$ cat config.mk
export PLATFORM = asap7
export DESIGN_NAME = hilo_mult_unit_flat
export DESIGN_NICKNAME = d
export VERILOG_FILES = /design/src/rtl/hilo_mult_unit_if.sv /design/src/rtl/hilo_mult_unit.sv /design/src/flat_wrapper.sv
export SDC_FILE = /design/constraint.sdc
export NUM_CORES = 1
export LEC_CHECK = 0
export ABC_AREA = 0
export BUFFER_PORTS_ARGS = -buffer_cell BUFx4_ASAP7_75t_R
export CAP_MARGIN = 20
export CORE_MARGIN = 1
export CORE_UTILIZATION = 30
export CORNER = WC
export CTS_BUF_LIST = BUFx4_ASAP7_75t_R
export CTS_CLUSTER_DIAMETER = 5
export CTS_CLUSTER_SIZE = 20
export DETAILED_ROUTE_END_ITERATION = 10
export GPL_TIMING_DRIVEN = 1
export PLACE_DENSITY_LB_ADDON = 0.08
export SLEW_MARGIN = 20
export SYNTH_ARGS = -nofsm -noshare
export SYNTH_HDL_FRONTEND = slang
export SYNTH_SLANG_ARGS = --single-unit
export TNS_END_PERCENT = 50
$ cat constraint.sdc
# times in ps, capacitances in fF
create_clock -name Clk -period 1970 [get_ports Clk]
set_clock_uncertainty 5 [all_clocks]
set_input_delay 394 -clock Clk [delete_from_list [all_inputs] [get_ports Clk]]
set_output_delay 394 -clock Clk [all_outputs]
set_load 1 [all_outputs]
$ cat src/rtl/hilo_mult_unit_if.sv
// Issue/result bundle between ALU control and the HI/LO multiply unit.
interface hilo_mult_unit_if;
    logic        Start;
    logic [4:0]  ALUOp;
    logic [31:0] A;
    logic [31:0] B;
    logic        MthiEn;
    logic        MtloEn;
    logic        Flush;
    logic        Busy;
    logic        Done;
    logic        Stall;
    logic [31:0] HI;
    logic [31:0] LO;
    logic [31:0] MulLo;

    modport master (
        output Start, ALUOp, A, B, MthiEn, MtloEn, Flush,
        input  Busy, Done, Stall, HI, LO, MulLo
    );

    modport slave (
        input  Start, ALUOp, A, B, MthiEn, MtloEn, Flush,
        output Busy, Done, Stall, HI, LO, MulLo
    );
endinterface

$ cat src/rtl/hilo_mult_unit.sv
// Iterative 32x32 shift-add multiply / multiply-accumulate unit with
// architectural HI/LO registers and a registered low word for mul.
module hilo_mult_unit (
    input  logic             Clk,
    input  logic             Reset,
    hilo_mult_unit_if.slave  bus
);
    localparam logic [4:0] OP_MULTU = 5'd26;
    localparam logic [4:0] OP_MSUB  = 5'd29;
    localparam logic [4:0] OP_MADD  = 5'd30;
    localparam logic [4:0] OP_MUL   = 5'd31;

    typedef enum logic [1:0] {S_IDLE, S_RUN, S_FINISH} state_t;

    state_t      state_q, state_d;
    logic [4:0]  op_q, op_d;
    logic        neg_q, neg_d;
    logic [31:0] mcand_q, mcand_d;
    logic [31:0] mplier_q, mplier_d;
    logic [63:0] product_q, product_d;
    logic [5:0]  count_q, count_d;
    logic [31:0] hi_q, hi_d;
    logic [31:0] lo_q, lo_d;
    logic [31:0] mullo_q, mullo_d;
    logic        done_q, done_d;

    logic        start_ok;
    logic        op_signed;
    logic [31:0] abs_a;
    logic [31:0] abs_b;
    logic [63:0] signed_p;

    // Only the four multiply-class opcodes launch an operation.
    assign start_ok  = bus.Start && (bus.ALUOp == OP_MULTU || bus.ALUOp == OP_MSUB ||
                                     bus.ALUOp == OP_MADD  || bus.ALUOp == OP_MUL);
    assign op_signed = (bus.ALUOp != OP_MULTU);
    // 0x80000000 negates to itself, which is its correct unsigned magnitude.
    assign abs_a     = bus.A[31] ? (32'd0 - bus.A) : bus.A;
    assign abs_b     = bus.B[31] ? (32'd0 - bus.B) : bus.B;
    assign signed_p  = neg_q ? (64'd0 - product_q) : product_q;

    // State register.
    always_ff @(posedge Clk or posedge Reset) begin
        if (Reset) state_q <= S_IDLE;
        else       state_q <= state_d;
    end

    // Next-state logic; Flush aborts from either busy state.
    always_comb begin
        state_d = state_q;
        case (state_q)
            S_IDLE:   if (start_ok) state_d = S_RUN;
            S_RUN:    if (bus.Flush) state_d = S_IDLE;
                      else if (count_q == 6'd31) state_d = S_FINISH;
            S_FINISH: state_d = S_IDLE;
            default:  state_d = S_IDLE;
        endcase
    end

    // Outputs decoded from state; Stall is purely combinational.
    always_comb begin
        bus.Busy  = (state_q != S_IDLE);
        bus.Stall = (state_q != S_IDLE) &&
                    ((bus.ALUOp >= 5'd26) || bus.MthiEn || bus.MtloEn);
    end

    // Datapath next values: operand latch, shift-add step, HI/LO writeback.
    always_comb begin
        op_d      = op_q;
        neg_d     = neg_q;
        mcand_d   = mcand_q;
        mplier_d  = mplier_q;
        product_d = product_q;
        count_d   = count_q;
        hi_d      = hi_q;
        lo_d      = lo_q;
        mullo_d   = mullo_q;
        done_d    = 1'b0;
        case (state_q)
            S_IDLE: begin
                if (bus.MthiEn) hi_d = bus.A;
                if (bus.MtloEn) lo_d = bus.A;
                if (start_ok) begin
                    op_d      = bus.ALUOp;
                    neg_d     = op_signed && (bus.A[31] ^ bus.B[31]);
                    mcand_d   = op_signed ? abs_a : bus.A;
                    mplier_d  = op_signed ? abs_b : bus.B;
                    product_d = '0;
                    count_d   = '0;
                end
            end
            S_RUN: begin
                if (!bus.Flush) begin
                    if (mplier_q[count_q[4:0]])
                        product_d = product_q + ({32'd0, mcand_q} << count_q);
                    count_d = count_q + 6'd1;
                end
            end
            S_FINISH: begin
                if (!bus.Flush) begin
                    done_d = 1'b1;
                    case (op_q)
                        OP_MULTU: {hi_d, lo_d} = signed_p;
                        OP_MADD:  {hi_d, lo_d} = {hi_q, lo_q} + signed_p;
                        OP_MSUB:  {hi_d, lo_d} = {hi_q, lo_q} - signed_p;
                        default:  mullo_d = signed_p[31:0];
                    endcase
                end
            end
            default: ;
        endcase
    end

    // Datapath registers.
    always_ff @(posedge Clk or posedge Reset) begin
        if (Reset) begin
            op_q      <= '0;
            neg_q     <= 1'b0;
            mcand_q   <= '0;
            mplier_q  <= '0;
            product_q <= '0;
            count_q   <= '0;
            hi_q      <= '0;
            lo_q      <= '0;
            mullo_q   <= '0;
            done_q    <= 1'b0;
        end else begin
            op_q      <= op_d;
            neg_q     <= neg_d;
            mcand_q   <= mcand_d;
            mplier_q  <= mplier_d;
            product_q <= product_d;
            count_q   <= count_d;
            hi_q      <= hi_d;
            lo_q      <= lo_d;
            mullo_q   <= mullo_d;
            done_q    <= done_d;
        end
    end

    assign bus.Done  = done_q;
    assign bus.HI    = hi_q;
    assign bus.LO    = lo_q;
    assign bus.MulLo = mullo_q;
endmodule

$ cat src/flat_wrapper.sv
// flat-port wrapper written by rule: the top's interface ports become plain ports
module hilo_mult_unit_flat 
  (Clk, Reset, bus_Start, bus_ALUOp, bus_A, bus_B, bus_MthiEn, bus_MtloEn, bus_Flush, bus_Busy, bus_Done, bus_Stall, bus_HI, bus_LO, bus_MulLo);
  hilo_mult_unit_if bus_i ();
  input  logic Clk;
  input  logic Reset;
  input wire logic [$bits(bus_i.Start)-1:0] bus_Start;
  input wire logic [$bits(bus_i.ALUOp)-1:0] bus_ALUOp;
  input wire logic [$bits(bus_i.A)-1:0] bus_A;
  input wire logic [$bits(bus_i.B)-1:0] bus_B;
  input wire logic [$bits(bus_i.MthiEn)-1:0] bus_MthiEn;
  input wire logic [$bits(bus_i.MtloEn)-1:0] bus_MtloEn;
  input wire logic [$bits(bus_i.Flush)-1:0] bus_Flush;
  output wire logic [$bits(bus_i.Busy)-1:0] bus_Busy;
  output wire logic [$bits(bus_i.Done)-1:0] bus_Done;
  output wire logic [$bits(bus_i.Stall)-1:0] bus_Stall;
  output wire logic [$bits(bus_i.HI)-1:0] bus_HI;
  output wire logic [$bits(bus_i.LO)-1:0] bus_LO;
  output wire logic [$bits(bus_i.MulLo)-1:0] bus_MulLo;
  assign bus_i.Start = bus_Start;
  assign bus_i.ALUOp = bus_ALUOp;
  assign bus_i.A = bus_A;
  assign bus_i.B = bus_B;
  assign bus_i.MthiEn = bus_MthiEn;
  assign bus_i.MtloEn = bus_MtloEn;
  assign bus_i.Flush = bus_Flush;
  assign bus_Busy = bus_i.Busy;
  assign bus_Done = bus_i.Done;
  assign bus_Stall = bus_i.Stall;
  assign bus_HI = bus_i.HI;
  assign bus_LO = bus_i.LO;
  assign bus_MulLo = bus_i.MulLo;
  hilo_mult_unit u_core (.Clk(Clk), .Reset(Reset), .bus(bus_i));
endmodule
==> impl_metrics.toml, run 1 <==
[layout]
n_fill_cell = 9123
antenna_cells = 0
drive_above_1_share_pct = 39.49
area.growth.synth_to_final_pct = 6.208
nets = 4866

[cts]
ctsHoldBuffers = 0
cts_max_level = 3
clock_latency_ps = 176
post_cts_resized = 0
postCtsSetupBuffers = 0
cts_buffers = 67
cts_tree = "built"
cts_sinks = 239
path_clk_slew_ps = 28
cts-root-buf = "BUFx4"
clk_path_buf_depth = 3

[logic_synthesis]
yosys-top-cells-count = "AO21x1 (437), OA21x2 (356), XNOR2x2 (303)"
synth_most_common_cell = "AO21x1"
syn_area_um2 = 543.3
yosys.cell_types.count = 45
yosys.area.top_type_share_pct = 16.68
async_flop_share_pct = 100.0
syn_avg_cell_area_um2 = 0.1191
ys_top_cells_by_area = "DFFASRHQNx1 (17%), XNOR2x2 (8.9%), AO21x1 (7.0%), OA21x2 (6.7%), AND2x2 (4.5%)"
synth_seq_cells = 239
netlist.top_cell.by_area = "DFFASRHQNx1"
synth-main-ff-cell = "DFFASRHQNx1"
synthCells = 4562
ys_seq_area_share_pct = 16.68
ys_warn_count = 1

[critical_path]
path_max_fanout = 22
required_ps = 2120
path_class = "reg -> reg"
r2r-end = "u_core.bus.HI[31]$_DFFE_PP0P_"
crit_path_frequent_cell = "OR4x1"
crit_chain = "AND4x1 -> BUFx2 -> NAND3x1 -> OR4x1 -> AOI211x1 -> XNOR2x2 -> OR4x1 -> OR4x1 -> OR3x1 -> AO21x1 -> AND3x1 -> OAI21x1 -> XNOR2x2 -> AO221x1 -> OA211x2"
r2r_start = "u_core.product_q[0]$_DFFE_PP0P_"
cp_slowest_cell = "AND4x1"
start_kind = "register"
ff2ff_setup_slack_ps = 643
slowest_delay_ps = 159
cp_data_arrival_time_ps = 1476
crit_path_end_kind = "register"
worst-r2r-cell-count = 15

[sta]
fin_ws_ps = 643.2
tns_ps = 0
finalCritPeriodShare_pct = 67.35
final_hold_viol_count = 0
fmaxAchievable_mhz = 753.7
timing.slew.headroom_pct = 14.16
maxSlewViolCount = 0
period_needed_ps = 1327
rsz0062_at_grt = "false"
worstMarginPinSlew_ps = 274.7
setup_violations = 0

[drt]
vias = 48610
wl_per_cell_um = 4.101
drt-vias-per-instance = 9.291
routed_wirelength_mm = 21.45
dr.first_iter.drc_count = 1140
postRouteAntennaNets = 0
drcViolationCount = 0
first_pass_iters = 5

[status]
status = "finished, final reports clean"

[power]
p_int_mw = 0.7855
pwr-share-clk_pct = 7.5
power.switching_mw = 0.8221
combPwrFrac_pct = 82.1
p_seq_share_pct = 10.4
peakVddDrop_v = 0.0008823
switching_share_pct = 50.94
p_leak_nw = 6418
p_per_area_nw_per_um2 = 2797

[floorplan]
io_pins = 174
rows = 157
core_um2 = 1801
dieArea_um2 = 1985
start_util_pct = 30.16
dieWidth_um = 44.55
dieHeight_um = 44.55

[placed_design]
pre_cts_slack_ps = 585.5
gp_congestion = 0.6402
port_buffers = 173
dp_hpwl_mm = 17.21

[grt]
grt_start_max_net_pins = 117
grt_remaining_overflow = 0
grt_pass1_wl_mm = 29.13
grt_pass1_vias = 40500
grt_usage_pct = 12.38

[min_path]
holdCritStartpoint = "u_core.op_q[3]$_DFFE_PP0P_"
hp-class = "reg -> reg"
whs_path_depth = 1
worstHoldEndpoint = "u_core.op_q[3]$_DFFE_PP0P_"

[run]
maxCapViolCount = 0
[worst max-delay path by stage]
stage	from	endpoint	cells past startpoint
CTS	u_core.product_q[0]$_DFFE_PP0P_	u_core.bus.HI[31]$_DFFE_PP0P_	15
global route	u_core.product_q[0]$_DFFE_PP0P_	u_core.bus.HI[30]$_DFFE_PP0P_	15
floorplan	Reset	u_core.bus.Done$_DFF_PP0_	1
finish	u_core.product_q[0]$_DFFE_PP0P_	u_core.bus.HI[31]$_DFFE_PP0P_	15
detailed placement	bus_A[4]	u_core.mcand_q[30]$_DFFE_PP0P_	16
global placement	bus_A[4]	u_core.mcand_q[30]$_DFFE_PP0P_	16
[state kept, by name, summed over array words and instances (netlist names)]
name	cells
u_core.op_q	5
u_core.state_q	2
u_core.count_q	6
u_core.mcand_q	32
u_core.neg_q	1
u_core.bus.HI	32
u_core.mplier_q	32
u_core.bus.Done	1
u_core.bus.LO	32
u_core.product_q	64
u_core.bus.MulLo	32
[power groups by stage]
stage          sequential (mW)  combinational, mW  clock (mW)
6_report                 0.168               1.32       0.121
5_1_grt                  0.171               1.37       0.131
4_1_cts                  0.168               1.31       0.124
3_5_place_dp             0.170               1.31           0
3_3_place_gp             0.170               1.31           0
2_1_floorplan            0.144               1.13           0
[logic make-up (layout without fill, tap and decap cells)]
kind of cell               Yosys count  count (layout)  share of synthesized area, %
AOI/OAI and AO/OA                 1598            1598                         34.57
buffers and inverters              596             635                         6.460
DFF                                239             239                         16.68
adders and majority gates          139             139                         3.398
xor gates and xnor gates           372             372                         10.98
and+or+nand+nor                   1617            1617                         27.91
other                                1             239                      0.008051
[area by class of cell]
class                   instances  area (µm²)  share of cell area, %
multi-input cells            3726       417.6                  72.37
clock inverters                41       2.916                 0.5054
repair buffers                223       23.05                  3.995
clock buffers                  79       8.063                  1.397
flip-flops and latches        239       90.60                  15.70
well taps                     393       11.46                  1.986
tie cells                     239       10.45                  1.812
inverters                     292       12.89                  2.234
[critical path, delay by kind of cell, from the launching register on]
family | cells | cell delay [ps]
AND/OR/NAND/NOR | 7 | 579
AO/OA/AOI/OAI | 5 | 257
XOR/XNOR | 2 | 166
flip-flops | 1 | 154
buffers and inverters | 1 | 131
[per-layer routing]
layer	routed length, µm	share of wire (%)	global-route usage (%)
M3	10080	47	24.31
M6	3	0.014	0.01230
M4	1695	7.9	2.972
M5	457	2.1	2.133
M7	34	0.16	0.1745
M2	9182	43	30.71
[through the flow]
| stage | instances | util (%) | hold WS (ps) | power, mW | area, µm² |
|---|---|---|---|---|---|
| CTS | 5228 | 31.96 | 83.74 | 1.602 | 575.8 |
| floorplan | 4800 | - | 76.62 | 1.273 | 553.7 |
| detailed placement | 5108 | 31.35 | 83.22 | 1.477 | 564.8 |
| global route | 5232 | 32.03 | 86.44 | 1.673 | 577.0 |
| finish | 5232 | 32.03 | 83.24 | 1.614 | 577.0 |
| global placement | 5108 | 31.35 | 82.46 | 1.479 | 564.8 |
[cell usage in the layout, fill, tap and decap left out, drive strengths merged, types with 18 or more instances in the layout]
master | synthesis | layout
AND4 | 142 | 142
OA31 | 26 | 26
OR5 | 23 | 23
OA211 | 170 | 170
OR3 | 189 | 189
MAJ | 136 | 136
INV | 292 | 333
AOI211 | 35 | 35
NOR3 | 27 | 27
NAND3 | 45 | 45
AO211 | 18 | 18
BUF | 304 | 302
AO31 | 41 | 41
AO22 | 48 | 48
OA21 | 356 | 356
DFFASRHQN | 239 | 239
AO32 | 48 | 48
AND2 | 277 | 277
OAI21 | 144 | 144
OAI22 | 18 | 18
XOR2 | 68 | 68
AO21 | 437 | 437
XNOR2 | 304 | 304
OR4 | 54 | 54
NOR2 | 175 | 175
AO221 | 108 | 108
AND3 | 265 | 265
NAND2 | 258 | 258
TIEHI | 1 | 239
OR2 | 121 | 121
AOI21 | 84 | 84
AND5 | 41 | 41
No activity file was read; power rests on OpenSTA's default activity.
==> run 2, diff against run 1 <==
- clock period: 1970 -> 1360 ps (I/O delays scaled with it)
==> run 2 against run 1 <==
  * Register-to-register slack lost 480 ps
  * Critical path depth grew 1
  * Final area grew 0.44%
  * Die area did not move
  * Combinational power up 46%
  * Clock-buffer cell count up 1
  * Maximum frequency grew 10%
  * Hold slack worse by 1.1 ps
  * Highest routed layer unchanged
  * Sequential share of layout area shrank 0.069 points
==> impl_metrics.toml, run 2 (same netlist as run 1, synthesis figures left out) <==
[cts]
cts_max_level = 3
cts_tree = "built"
path_clk_slew_ps = 26
cts_sinks = 239
postCtsSetupBuffers = 0
clk_path_buf_depth = 3
post_cts_resized = 0
cts-root-buf = "BUFx4"
clock_latency_ps = 180
cts_buffers = 67
ctsHoldBuffers = 0

[grt]
grt_remaining_overflow = 0
grt_pass1_vias = 41000
grt_usage_pct = 12.50
grt_start_max_net_pins = 80
grt_pass1_wl_mm = 29.40

[drt]
vias = 49250
drcViolationCount = 0
route.m4.wl_mm = 1.813
wl_m2_mm = 9.188
routed_wirelength_mm = 21.69
postRouteAntennaNets = 0
first_pass_iters = 6
wl_per_cell_um = 4.122
m3_length_mm = 10.12
dr.first_iter.drc_count = 1234
drt-vias-per-instance = 9.362

[floorplan]
dieHeight_um = 44.55
start_util_pct = 30.16
rows = 157
dieWidth_um = 44.55
io_pins = 174
dieArea_um2 = 1985
core_um2 = 1801

[placed_design]
pre_cts_slack_ps = 103.1
port_buffers = 173
dp_hpwl_mm = 17.38
gp_congestion = 0.6266

[power]
p_leak_nw = 6476
p_per_area_nw_per_um2 = 4052
peakVddDrop_v = 0.001213

[run]
maxCapViolCount = 0

[min_path]
hp-class = "reg -> reg"

[critical_path]
cp_data_arrival_time_ps = 1357
path_class = "reg -> reg"
crit_path_end_kind = "register"
start_kind = "register"
required_ps = 1516
path_max_fanout = 12

[layout]
final_cell_mix = "AO21x1 (435), OA21x2 (356), XNOR2x2 (303)"
regArea_um2 = 90.60
n_fill_cell = 9173
final_core_util_pct = 32.17
nets = 4893
antenna_cells = 0
drive_above_1_share_pct = 39.85
final_common_cell = "AO21x1"
largest_reg_flops = 64
largest-register = "u_core.product_q"
area.growth.synth_to_final_pct = 6.677
multi_input_area_um2 = 417.6

[sta]
maxSlewViolCount = 0
fin_ws_ps = 158.6
fmaxAchievable_mhz = 832.4
rsz0062_at_grt = "false"
final_hold_viol_count = 0
tns_ps = 0
worstMarginPinSlew_ps = 268.6
period_needed_ps = 1201
finalCritPeriodShare_pct = 88.34
timing.slew.headroom_pct = 16.07
setup_violations = 0

[status]
status = "finished, final reports clean"
[run 2: cell count changes in the layout (fill, tap and decap cells not counted), sizes merged]
| cell | before | now |
|---|---|---|
| BUF | 302 | 330 |
| INV | 333 | 334 |
[run 2: path summary, 6_finish.rpt]
path / start / endpoint / slack, ps / cells after the start
max: u_core.product_q[1]$_DFFE_PP0P_ / u_core.bus.HI[30]$_DFFE_PP0P_ / 159 / 16
min: u_core.op_q[4]$_DFFE_PP0P_ / u_core.op_q[4]$_DFFE_PP0P_ / 82 / 1
max reg2reg: u_core.product_q[1]$_DFFE_PP0P_ / u_core.bus.HI[30]$_DFFE_PP0P_ / 159 / 16
min reg2reg: u_core.op_q[4]$_DFFE_PP0P_ / u_core.op_q[4]$_DFFE_PP0P_ / 82 / 1
max in group asynchronous: Reset / u_core.bus.HI[23]$_DFFE_PP0P_ / 870 / 4
min in group asynchronous: Reset / u_core.mplier_q[4]$_DFFE_PP0P_ / 127 / 2
[run 2: cell type report]
type | instances | area share (%)
tie cells | 239 | 1.804
clock inverters | 42 | 0.5359
flip-flops and latches | 239 | 15.63
well taps | 393 | 1.977
inverters | 292 | 2.229
clock buffers | 80 | 1.409
repair buffers | 250 | 4.362
multi-input cells | 3726 | 72.05
[run 2: critical path, stage by stage (launching register included)]
cell	delay, ps
DFFASRHQNx1	133
AND4x1	88
BUFx2	71
AND4x1	95
AOI211x1	104
OAI21x1	86
AND3x1	68
AND4x1	54
AO32x1	43
OR2x2	37
OA31x2	57
AOI211x1	62
OR5x1	78
OA211x2	60
XNOR2x1	32
AO221x1	45
OA211x2	53
[run 2: per-stage QoR]
stage | power (mW) | area, µm² | hold WS [ps] | std cells
2_1_floorplan | 1.840 | 553.7 | 76.62 | 4800
3_3_place_gp | 2.145 | 567.0 | 81.32 | 5135
3_5_place_dp | 2.144 | 567.0 | 82.65 | 5135
4_1_cts | 2.330 | 578.3 | 82.13 | 5257
5_1_grt | 2.431 | 579.5 | 85.98 | 5261
6_report | 2.348 | 579.5 | 82.16 | 5261
[run 2: where the power goes]
group	leakage [nW]	switching (mW)	total [mW]	internal [mW]
clock	178	0.0886	0.180	0.0909
combinational	5720	1.05	1.93	0.873
sequential	574	0.0551	0.236	0.180
[run 2: metal layers]
metal  GRT usage (%)  share of wire [%]
M2             30.83                 42
M3             24.36                 47
M4             3.227                8.4
M5             2.301                2.3
M6           0.02461              0.023
M7            0.2769               0.25
==> run 3, diff against run 2 <==
- PLACE_DENSITY_LB_ADDON: 0.08 -> not set
- clock period: 1360 -> 1240 ps (I/O delays scaled with it)
==> run 3 against run 2 <==
  * Combinational power up 9%
  * Wire length down 12%
  * Hold slack worse by 0.29 ps
  * Flip-flop and latch count unchanged
  * Core utilization about the same
  * Sequential share of layout area about the same
  * Critical path depth unchanged
  * Non-clock buffer count up 11
  * Highest routed layer unchanged
  * Critical path type unchanged
  * Register-to-register slack worse by 70 ps
  * Clock-buffer cell count down 18
==> impl_metrics.toml, run 3 (same netlist as run 1, synthesis figures left out) <==
[grt]
grt_usage_pct = 10.90
grt_remaining_overflow = 0
grt-busiest-layer = "M2"
grt_util_m4_pct = 4.643
use_m2_pct = 25.87
grt_pass1_vias = 40620
grt_pass1_wl_mm = 26.51
use_m3_pct = 20.54
grt_start_max_net_pins = 74

[power]
switching_share_pct = 50.88
power.switching_mw = 1.292
p_int_mw = 1.241
p_leak_nw = 6468
peakVddDrop_v = 0.001508
p_per_area_nw_per_um2 = 4382
p_seq_share_pct = 10.0
pwr-share-clk_pct = 7.3
combPwrFrac_pct = 82.7

[cts]
ctsHoldBuffers = 0
clock_latency_ps = 178
clk_path_buf_depth = 3
cts_tree = "built"
cts_sinks = 239
post_cts_resized = 0
cts_max_level = 2
path_clk_slew_ps = 33
cts-root-buf = "BUFx4"
postCtsSetupBuffers = 0
cts_buffers = 58

[critical_path]
slowest_delay_ps = 117
crit_path_end_kind = "register"
path_max_fanout = 21
crit_chain = "AND4x1 -> BUFx2 -> AO31x2 -> XNOR2x2 -> XNOR2x2 -> AND4x1 -> AO21x1 -> AND3x1 -> OR2x2 -> OA31x2 -> AOI211x1 -> OR5x1 -> OA211x2 -> XNOR2x1 -> AO221x1 -> OA211x2"
path_class = "reg -> reg"
required_ps = 1395
cp_data_arrival_time_ps = 1306
cp_slowest_cell = "DFFASRHQNx1"
start_kind = "register"
worst-r2r-cell-count = 16

[min_path]
hp-class = "reg -> reg"
whs_path_depth = 1

[placed_design]
gp_congestion = 0.6483
port_buffers = 173
place_area_um2 = 567.9
dp_hpwl_mm = 15.32

[drt]
routed_wirelength_mm = 19.05
postRouteAntennaNets = 0
wl_per_cell_um = 3.623
drcViolationCount = 0
dr.first_iter.drc_count = 1484
first_pass_iters = 7
vias = 49040
drt-vias-per-instance = 9.327

[layout]
stdcell_area_um2 = 579.6
largest-register = "u_core.product_q"
final_cell_mix = "AO21x1 (435), OA21x2 (356), XNOR2x2 (303)"
area.growth.synth_to_final_pct = 6.688
antenna_cells = 0
nets = 4895
final_common_cell = "AO21x1"
drive_above_1_share_pct = 39.79
largest_reg_flops = 64

[run]
maxCapViolCount = 0

[sta]
finalCritPeriodShare_pct = 92.84
period_needed_ps = 1151
fmaxAchievable_mhz = 868.6
rsz0062_at_grt = "false"
setup_violations = 0
timing.slew.headroom_pct = 23.49
tns_ps = 0
final_hold_viol_count = 0
worstMarginPinSlew_ps = 244.8
maxSlewViolCount = 0

[floorplan]
rows = 157
dieWidth_um = 44.55
core_um2 = 1801
dieArea_um2 = 1985
start_util_pct = 30.16
io_pins = 174
dieHeight_um = 44.55

[status]
status = "finished, final reports clean"
## run 3: final timing paths
kind / startpoint / end / slack [ps]
max reg2reg: u_core.product_q[3]$_DFFE_PP0P_ / u_core.bus.HI[30]$_DFFE_PP0P_ / 89
min: u_core.op_q[4]$_DFFE_PP0P_ / u_core.op_q[4]$_DFFE_PP0P_ / 82
max: u_core.product_q[3]$_DFFE_PP0P_ / u_core.bus.HI[30]$_DFFE_PP0P_ / 89
min in group asynchronous: Reset / u_core.op_q[2]$_DFFE_PP0P_ / 97
max in group asynchronous: Reset / u_core.bus.HI[7]$_DFFE_PP0P_ / 826
min reg2reg: u_core.op_q[4]$_DFFE_PP0P_ / u_core.op_q[4]$_DFFE_PP0P_ / 82
## run 3: layout make-up
| type | count | area (µm²) |
|---|---|---|
| Fill cell | 8714 | 1222 |
| Clock inverter | 46 | 4.272 |
| Inverter | 292 | 12.90 |
| Multi-Input combinational cell | 3726 | 417.6 |
| Tie cell | 239 | 10.45 |
| Sequential cell | 239 | 90.60 |
| Tap cell | 393 | 11.46 |
| Clock buffer | 62 | 6.328 |
| Timing Repair Buffer | 261 | 26.03 |
## run 3: stage by stage
step	utilization (%)	std cells	hold slack (ps)	worst slack [ps]	power (mW)
final	32.17	5258	81.87	88.78	2.540
after global routing	32.17	5258	75.30	75.85	2.608
after CTS	32.12	5254	82.05	107.8	2.500
after detailed placement	31.53	5146	81.12	30.76	2.310
after global placement	31.53	5146	79.76	31.83	2.302
after floorplan	-	4800	76.62	97.16	2.018
## run 3: power by group through the flow
stage / Combinational (mW) / Clock (mW) / Sequential [mW]
after global routing: 2.15 / 0.197 / 0.256
after detailed placement: 2.05 / 0 / 0.256
after global placement: 2.05 / 0 / 0.255
after CTS: 2.06 / 0.188 / 0.252
final: 2.10 / 0.185 / 0.254
after floorplan: 1.79 / 0 / 0.227
## run 3: layer usage
layer | routed length (µm) | part of all wire (%) | vias to the layer above
M3 | 8608 | 45 | 4004
M6 | 6 | 0.031 | 2
M1 | - | - | 17040
M4 | 2779 | 15 | 388
M7 | 1 | 0.0052 | -
M2 | 7047 | 37 | 27600
M5 | 605 | 3.2 | 4
## run 3: critical path: cells and delay by family (launching register included)
family	cells	cell delay [ps]
flops	1	117
compound gates	7	387
buf+inv	1	108
simple gates	5	324
xor+xnor	3	185
